**src/rtl/envelope_adsr.sv**
```systemverilog
// Per-channel ADSR amplitude envelope applied to a 16-bit unsigned sample stream.
// Optional ENVELOPE_EXP_EN: decay/release steps of max(1, level>>4) for an exponential-like tail.
module envelope_adsr #(
  parameter int DATA_W = 16,
  parameter int LVL_W  = 8,
  parameter int RATE_W = 8
) (
  input  logic              clk,
  input  logic              rst,
  input  logic              freq,
  input  logic              gate_on,
  input  logic              gate_off,
  input  logic [RATE_W-1:0] attack,
  input  logic [RATE_W-1:0] decay,
  input  logic [LVL_W-1:0]  sustain,
  // "release" is a reserved word in SystemVerilog, hence the longer name
  input  logic [RATE_W-1:0] release_rate,
  input  logic [DATA_W-1:0] soundIn,
  input  logic              start,
  output logic [DATA_W-1:0] soundOut,
  output logic              startO,
  output logic [LVL_W-1:0]  level,
  output logic [2:0]        state,
  output logic              busy
);

  typedef enum logic [2:0] {
    ST_IDLE    = 3'd0,
    ST_ATTACK  = 3'd1,
    ST_DECAY   = 3'd2,
    ST_SUSTAIN = 3'd3,
    ST_RELEASE = 3'd4
  } env_state_t;

  localparam int                PW       = DATA_W + LVL_W;
  localparam logic [LVL_W-1:0]  LVL_MAX  = {LVL_W{1'b1}};
  localparam logic [LVL_W-1:0]  LVL_ONE  = LVL_W'(1);
  localparam logic [RATE_W-1:0] RATE_ONE = RATE_W'(1);

  env_state_t        state_r;
  logic [LVL_W-1:0]  level_r;
  logic [RATE_W-1:0] presc_r;
  logic [RATE_W-1:0] att_r;
  logic [RATE_W-1:0] dec_r;
  logic [RATE_W-1:0] rel_r;
  logic [LVL_W-1:0]  sus_r;
  logic              busy_r;

  logic [RATE_W-1:0] rate_s;
  logic [LVL_W-1:0]  up_s;
  logic [LVL_W-1:0]  down_s;
  logic              stepping_s;
  logic              release_ok_s;

  logic [PW-1:0]     prod_s;
  logic [DATA_W-1:0] mul_r;
  logic              zero_r;
  logic              v1_r;
  logic [DATA_W-1:0] sound_r;
  logic              start_o_r;
  logic              unused_s;

  // Level after one decay/release step, never wrapping below zero.
  function automatic logic [LVL_W-1:0] fall_level(input logic [LVL_W-1:0] lvl);
`ifdef ENVELOPE_EXP_EN
    logic [LVL_W-1:0] amt;
    amt = lvl >> 3'd4;
    if (amt == '0) begin
      amt = LVL_ONE;
    end else begin
      amt = amt;
    end
    return (lvl > amt) ? (lvl - amt) : '0;
`else
    return (lvl == '0) ? '0 : (lvl - LVL_ONE);
`endif
  endfunction

  // Active rate selection and the candidate next levels for a step.
  always_comb begin
    rate_s = '0;
    case (state_r)
      ST_ATTACK:  rate_s = att_r;
      ST_DECAY:   rate_s = dec_r;
      ST_RELEASE: rate_s = rel_r;
      default:    rate_s = '0;
    endcase
    up_s         = (level_r == LVL_MAX) ? LVL_MAX : (level_r + LVL_ONE);
    down_s       = fall_level(level_r);
    stepping_s   = (state_r == ST_ATTACK) || (state_r == ST_DECAY) || (state_r == ST_RELEASE);
    release_ok_s = (state_r == ST_ATTACK) || (state_r == ST_DECAY) || (state_r == ST_SUSTAIN);
  end

  // Envelope FSM: gate events take priority over the freq-driven step.
  always_ff @(posedge clk or negedge rst) begin
    if (!rst) begin
      state_r <= ST_IDLE;
      level_r <= '0;
      presc_r <= '0;
      att_r   <= '0;
      dec_r   <= '0;
      rel_r   <= '0;
      sus_r   <= '0;
      busy_r  <= 1'b0;
    end else begin
      if (gate_off) begin
        rel_r <= release_rate;
      end
      if (gate_on) begin
        att_r   <= attack;
        dec_r   <= decay;
        sus_r   <= sustain;
        state_r <= ST_ATTACK;
        presc_r <= '0;
        busy_r  <= 1'b1;
      end else if (gate_off && release_ok_s) begin
        state_r <= ST_RELEASE;
        presc_r <= '0;
      end else if (freq && stepping_s) begin
        if (presc_r != rate_s) begin
          presc_r <= presc_r + RATE_ONE;
        end else begin
          presc_r <= '0;
          case (state_r)
            ST_ATTACK: begin
              level_r <= up_s;
              if (up_s == LVL_MAX) begin
                state_r <= (sus_r == LVL_MAX) ? ST_SUSTAIN : ST_DECAY;
              end
            end
            ST_DECAY: begin
              if (down_s <= sus_r) begin
                level_r <= sus_r;
                state_r <= ST_SUSTAIN;
              end else begin
                level_r <= down_s;
              end
            end
            ST_RELEASE: begin
              level_r <= down_s;
              if (down_s == '0) begin
                state_r <= ST_IDLE;
                busy_r  <= 1'b0;
              end
            end
            default: begin
              level_r <= level_r;
            end
          endcase
        end
      end
    end
  end

  // soundIn*(level+1) written as soundIn*level + soundIn so it fits PW bits.
  always_comb begin
    prod_s   = (PW'(soundIn) * PW'(level_r)) + PW'(soundIn);
    unused_s = ^prod_s[LVL_W-1:0];
  end

  // Two-stage scaling pipeline: multiply register, then output register.
  always_ff @(posedge clk or negedge rst) begin
    if (!rst) begin
      mul_r     <= '0;
      zero_r    <= 1'b0;
      v1_r      <= 1'b0;
      sound_r   <= '0;
      start_o_r <= 1'b0;
    end else begin
      v1_r <= start;
      if (start) begin
        mul_r  <= prod_s[PW-1:LVL_W];
        zero_r <= (level_r == '0);
      end
      start_o_r <= v1_r;
      if (v1_r) begin
        sound_r <= zero_r ? '0 : mul_r;
      end
    end
  end

  assign soundOut = sound_r;
  assign startO   = start_o_r;
  assign level    = level_r;
  assign state    = state_r;
  assign busy     = busy_r;

endmodule

```
**config.mk**
```make
export PLATFORM = ihp-sg13g2
export DESIGN_NAME = envelope_adsr
export DESIGN_NICKNAME = d
export VERILOG_FILES = /design/src/rtl/envelope_adsr.sv
export SDC_FILE = /design/constraint.sdc
export NUM_CORES = 1
export LEC_CHECK = 0
export BUFFER_PORTS_ARGS = -buffer_cell sg13g2_buf_1
export CORE_ASPECT_RATIO = 1.5
export CORE_MARGIN = 25
export CORE_UTILIZATION = 55
export CTS_CLUSTER_SIZE = 6
export DETAILED_ROUTE_END_ITERATION = 8
export PLACE_DENSITY = 0.76
export SYNTH_ARGS = -nofsm -noshare
export SYNTH_HDL_FRONTEND = slang
export SYNTH_SLANG_ARGS = --single-unit
```
**constraint.sdc**
```tcl
create_clock -name clk -period 5.5 [get_ports clk]
set_input_delay 0.825 -clock clk [delete_from_list [all_inputs] [get_ports clk]]
set_output_delay 0.825 -clock clk [all_outputs]
set_load 0.005 [all_outputs]
```
==> out/metrics.yaml, run 1 <==
htree_num_levels: 4
final_core_util_pct: 59.6
syn_area_um2: 17900
dieWidth_um: 197
cts.hold.buffers_added: 0
grtUsageTotal_pct: 8.93
clockBufferDepth: 2
synth_seq_cells: 87
cts_tree: "built"
cts_resized: 0
synth-xor-area-share_pct: 15.8
regArea_um2: 4260
synth_comb_area_leader: "simple AND/OR/NAND/NOR gates"
initial_utilization_pct: 55.7
cp.required_ps: 5680
critical_path.top_delay_family: "compound AO/OA/AOI/OAI gates"
finClkSkew_ps: 6.66
row_count: 58
drcViolationCount: 0
period_minus_slack_ps: 3860
synth_mux_area_share_pct: 6.80
drv_fanout: 1
slew_headroom_pct: 80.8
syn_nets: 1484
numCtsBuffers: 17
synth.top_cells.by_count: "nand2_1, xnor2_1, o21ai_1"
grt_pass1_vias: 9078
power.total_w: 0.00380
syn_inst: 1430
max_stage_delay_ps: 350
core_area_um2: 32100
synth_cell_types: 34
antenna_cells: 0
cp_common_cell: "buf_1"
yosysTopAreaCell: "dfrbpq_1"
fin_tns_setup_ps: 0
path_class: "in -> reg"
crit_fanout: 8
routed_via_density: 6.44
clock-sinks: 87
synth_top_area_share_pct: 23.8
syn2layout_area_growth_pct: 6.96
rsz0062_at_grt: "no"
synth_area_leaders: "dfrbpq_1, xnor2_1, nand2_1, o21ai_1, mux2_1"
worst-path-buf-inv: 4
synth_compound_area_share_pct: 18.9
fin_nets: 1597
clk_latency_ps: 300
worst_pin_slew_ps: 482
violations: "fanout limit"
p_per_area_nw_per_um2: 199
setup-violations-final: 0
postCtsSetupBuffers: 0
clk_pin_slew_worst_paths_ps: 30
max_freq_mhz: 259
grt_antenna_before_repair: 0
grt_max_degree: 17
gp_congestion: 0.514
ys.flop_type: "dfrbpq_1"
drtIter0Drc: 737
worstPathArrival_ps: 4040
grt_pass1_wl_um: 57100
max-vdd-ir-drop_mv: 6.90
grt_overflow: 0
wl_per_cell_um: 23.4
io_buffers: 82
multi_input_area_um2: 12300
die-area_um2: 53400
yosys_warnings: 1
status: "finished with violations"
drtAntennaViolNets: 0
cap_violations: 0
hold_viol_final: 0
holdWs_ps: 285
num-fill-cells: 1816
pin_count: 83
routed_wl_um: 36300
p_leak_nw: 898
die_h_um: 271
slowest_stage: "a221oi_1"
cts-root-buf: "buf_8"
yosysSeqAreaShare_pct: 23.8
slew_viol_final: 0
drive_above_1_share_pct: 1.55
worst_setup_path_start_kind: "input port"
dp_hpwl_um: 29900
crit_path_cell_trace: "buf_1 > buf_1 > buf_1 > buf_1 > a22oi_1 > o21ai_1 > xor2_1 > nor3_1 > o21ai_1 > nand2_1 > xnor2_1 > xnor2_1 > nand4_1 > a221oi_1 > nor2_1 > a221oi_1 > a221oi_1 > xnor2_1 > mux2_1"
endpoint_kind: "flop"
first_pass_iters: 5
fin_crit_sh_pct: 70.3
syn_area_per_cell_um2: 12.5
dr_total_vias: 9976
min_path_type: "reg -> reg"
num_tap_cells: 0
yosysMostFrequentCell: "nand2_1"
synthSimpleGateAreaFrac_pct: 27.2
==> worst reg2reg max path: stages, from the launching register on <==
cell,delay (ps)
dfrbpq_1,250
buf_1,220
buf_1,240
buf_1,180
inv_1,80
buf_1,190
a22oi_1,160
xnor2_1,170
nand3_1,150
nand2b_2,80
mux2_1,180
nor4_2,280
and3_1,190
o21ai_1,80
a221oi_1,210
nor2_1,90
a221oi_1,350
a221oi_1,190
xnor2_1,130
mux2_1,120
==> registers in the layout, indices dropped and copies added, names as in the netlist, 8 cells and up <==
name / cells
rel_r: 8
soundOut: 16
att_r: 8
sus_r: 8
dec_r: 8
level: 8
presc_r: 8
mul_r: 16
==> cells by family (layout without fill, tap and decap cells) <==
group	Yosys count	count (layout)
xor+xnor	195	195
mux	67	67
flops	87	87
simple gates	579	579
compound gates	340	340
buf+inv	162	282
==> metrics by stage <==
step / worst slack [ps] / instance area [µm²] / cells
floorplan: 2260 / 17900 / 1430
global placement: 1510 / 18300 / 1524
detailed placement: 1350 / 18300 / 1524
CTS: 1670 / 19100 / 1550
global route: 1320 / 19100 / 1550
finish: 1640 / 19100 / 1550
==> area by class of cell <==
| type | count | share of cell area [%] |
|---|---|---|
| multi-input cells | 1181 | 64.3 |
| flip-flops and latches | 87 | 22.3 |
| inverters | 46 | 1.31 |
| clock inverters | 9 | 0.256 |
| repair buffers | 210 | 7.97 |
| clock buffers | 17 | 3.92 |
==> power by group <==
group / switching (W) / total (W) / internal (W)
Sequential: 0.0000539 / 0.00110 / 0.00105
Combinational: 0.00116 / 0.00205 / 0.000894
Clock: 0.000208 / 0.000649 / 0.000440
Total: 0.00142 / 0.00380 / 0.00238
==> layout by cell type (no fill, tap or decap), types with 2 or more instances in the layout <==
cell / n
buf_1: 210
nand2_1: 192
xnor2_1: 146
o21ai_1: 139
nor2_1: 109
a21oi_1: 106
dfrbpq_1: 87
mux2_1: 67
inv_1: 55
nor2b_1: 51
xor2_1: 49
a22oi_1: 46
nand2b_1: 42
or2_1: 41
and2_1: 36
nand3_1: 32
a21o_1: 31
nand4_1: 26
nor3_1: 22
a221oi_1: 17
buf_16: 16
and3_1: 6
or3_1: 6
nand3b_1: 4
nor4_1: 4
nand2_2: 3
nor4_2: 2
==> per-layer routing <==
layer	routed length, µm	GRT usage (%)
Metal3	14100	12.0
Metal5	23	0
Metal4	2810	0.714
Metal2	19400	24.5
==> worst paths after layout <==
check                      slack, ps  depth (start not counted)        end  startpoint
hold reg to reg                  290                          2   mul_r[3]    mul_r[3]
max in group asynchronous       3810                          5   mul_r[5]         rst
setup reg to reg                1850                         19  mul_r[14]    level[0]
setup / recovery                1640                         19  mul_r[14]  soundIn[5]
min in group asynchronous        800                          1   att_r[6]         rst
hold / removal                   290                          2   mul_r[3]    mul_r[3]
(Power assumes the default switching activity.)
==> inputs of run 2 (changes only) <==
--- a/config.mk
+++ b/config.mk
@@ -11,7 +11,7 @@
 export CORE_UTILIZATION = 55
 export CTS_CLUSTER_SIZE = 6
 export DETAILED_ROUTE_END_ITERATION = 8
-export PLACE_DENSITY = 0.76
+export PLACE_DENSITY = 0.79
 export SYNTH_ARGS = -nofsm -noshare
 export SYNTH_HDL_FRONTEND = slang
 export SYNTH_SLANG_ARGS = --single-unit
==> constraint.sdc (replaced) <==
create_clock -name clk -period 3.2 [get_ports clk]
set_input_delay 0.48 -clock clk [delete_from_list [all_inputs] [get_ports clk]]
set_output_delay 0.48 -clock clk [all_outputs]
set_load 0.005 [all_outputs]
==> out/metrics.yaml, run 2 (synthesis results as in run 1) <==
syn2layout_area_growth_pct: 10.9
worstRegToRegCells: 23  # +4
worst_setup_path_start_kind: "input port"
worst_pin_slew_ps: 377  # -104 ps
swShare_pct: 36.7  # -0.62 points
dr_total_vias: 10100  # +1.2%
setup-violations-final: 0  # unchanged
row_count: 58  # unchanged
grtUsageTotal_pct: 8.86  # -0.075 points
grt_antenna_before_repair: 0  # unchanged
fin_crit_sh_pct: 93.2
max_freq_mhz: 335
dieWidth_um: 197  # unchanged
cts-root-buf: "buf_8"
clockBufferDepth: 2  # unchanged
instances_no_fill: 1627  # +5.0%
min_path_type: "reg -> reg"
clk_latency_ps: 290  # about the same
seq_power_share_pct: 28.5  # -0.5 points
status: "finished with violations"
gp_congestion: 0.516  # +0.41%
pin_count: 83  # unchanged
layout_commonest_cell: "buf_1"
grt_overflow: 0  # unchanged
drcViolationCount: 0  # unchanged
cap_violations: 0  # unchanged
violations: "fanout limit"
whs_path_depth: 2  # unchanged
power.internal_w: 0.00426  # +79%
dp_hpwl_um: 29400  # -1.6%
fin_nets: 1674  # +4.8%
holdWs_ps: 283  # -2.57 ps
path_class: "in -> reg"
grt_pass1_vias: 9679  # +6.6%
grt_pass1_wl_um: 57800  # +1.4%
max-vdd-ir-drop_mv: 22.7  # +230%
final_cell_mix: "buf_1, nand2_1, xnor2_1"
p_comb_share_pct: 55.0  # +1.0 points
hold_viol_final: 0  # unchanged
htree_num_levels: 4  # unchanged
worstPathArrival_ps: 3150  # -890 ps
slew_headroom_pct: 85.0  # +4.2 points
core_area_um2: 32100  # unchanged
antenna_cells: 0  # unchanged
crit_fanout: 8  # unchanged
grt_max_degree: 17  # unchanged
clock-sinks: 87  # unchanged
finClkSkew_ps: 7.35  # +0.688 ps
cp.required_ps: 3370  # -2310 ps
drive_above_1_share_pct: 3.69  # +2.1 points
slew_viol_final: 0  # unchanged
period_minus_slack_ps: 2980
drtIter0Drc: 594  # -19%
die-area_um2: 53400  # unchanged
cts_tree: "built"
drv_fanout: 1  # unchanged
clk_pin_slew_worst_paths_ps: 30  # about the same
clockPowerShare_pct: 16.5  # -0.6 points
endpoint_kind: "flop"
numCtsBuffers: 17  # unchanged
rsz0062_at_grt: "yes"
routed_via_density: 6.21  # -3.6%
p_leak_nw: 866  # -3.6%
first_pass_iters: 5  # unchanged
num_tap_cells: 0  # unchanged
io_buffers: 82  # unchanged
initial_utilization_pct: 55.7  # unchanged
p_per_area_nw_per_um2: 340  # +71%
switchingPower_w: 0.00248  # +74%
drtAntennaViolNets: 0  # unchanged
power.total_w: 0.00674  # +77%
place_inst: 1588  # +4.2%
die_h_um: 271  # unchanged
routed_wl_um: 35800  # -1.3%
wl_per_cell_um: 22.0  # -6.0%
-- run 2: cell count changes in the layout (fill, tap and decap cells not counted) --
cell	change
buf_1	+47
buf_2	+23
buf_4	+2
buf_8	+5
dfrbpq_1	-4
dfrbpq_2	+4
inv_1	-1
inv_2	+1
nor3_1	-1
nor3_2	+1
-- run 2: final cells by class --
class	count	area, µm²
timing repair buffer	287	2220
sequential	87	4270
clock buffer	17	749
fill	1788	12300
inverter	46	252
multi-input combinational	1181	12300
clock inverter	9	49.0
-- run 2: final timing paths --
kind	from	to	slack [ps]
min in group asynchronous	rst	att_r[7]	480
max in group asynchronous	rst	mul_r[0]	1950
setup / recovery	soundIn[8]	mul_r[13]	220
hold reg to reg	mul_r[3]	mul_r[3]	280
hold / removal	mul_r[3]	mul_r[3]	280
setup reg to reg	level[2]	mul_r[14]	240
-- run 2: layer usage --
layer	wire [µm]	share of wire (%)	up-vias	GRT usage (%)
Metal5	11	0.031	-	0
Metal4	2030	5.7	2	0.482
Metal3	14600	41	345	12.9
Metal2	19200	54	4482	23.3
Metal1	-	-	5268	-
-- run 2: power groups by stage --
| stage | clock, W | combinational [W] | sequential [W] |
|---|---|---|---|
| 5_1_grt | 0.00118 | 0.00413 | 0.00194 |
| 3_3_place_gp | 0 | 0.00356 | 0.00193 |
| 3_5_place_dp | 0 | 0.00364 | 0.00193 |
| 6_report | 0.00111 | 0.00371 | 0.00192 |
| 4_1_cts | 0.00113 | 0.00366 | 0.00192 |
| 2_1_floorplan | 0 | 0.00289 | 0.00187 |
-- run 2: metrics by stage --
step                      worst slack (ps)  area [µm²]  util (%)  TNS, ps
after floorplan                        308       17900         -        0
after global placement                23.3       18900      58.9        0
after detailed placement             -41.3       18900      58.9    -85.8
after CTS                              145       19700      61.4        0
after global routing                 -20.1       19800      61.8    -46.0
final                                  217       19800      61.8        0
-- run 2: repair_timing --
action / CTS / global route
setup buffers: 0 / 13
setup endpoints to repair: 0 / 11
resized for setup: 0 / 8
hold buffers: 0 / 0
-- run 2: worst max-delay path, stage by stage --
cell and delay (ps):
buf_1 130, buf_1 180, buf_1 160, nand2_1 110
xnor2_1 120, xnor2_1 150, a21oi_1 140, or3_1 130
a21o_1 130, and2_1 100, xnor2_1 90, xnor2_1 160
a221oi_1 140, or4_1 230, a21oi_1 80, a221oi_1 50
buf_2 120, a221oi_1 220, or3_1 150, nand3_1 70
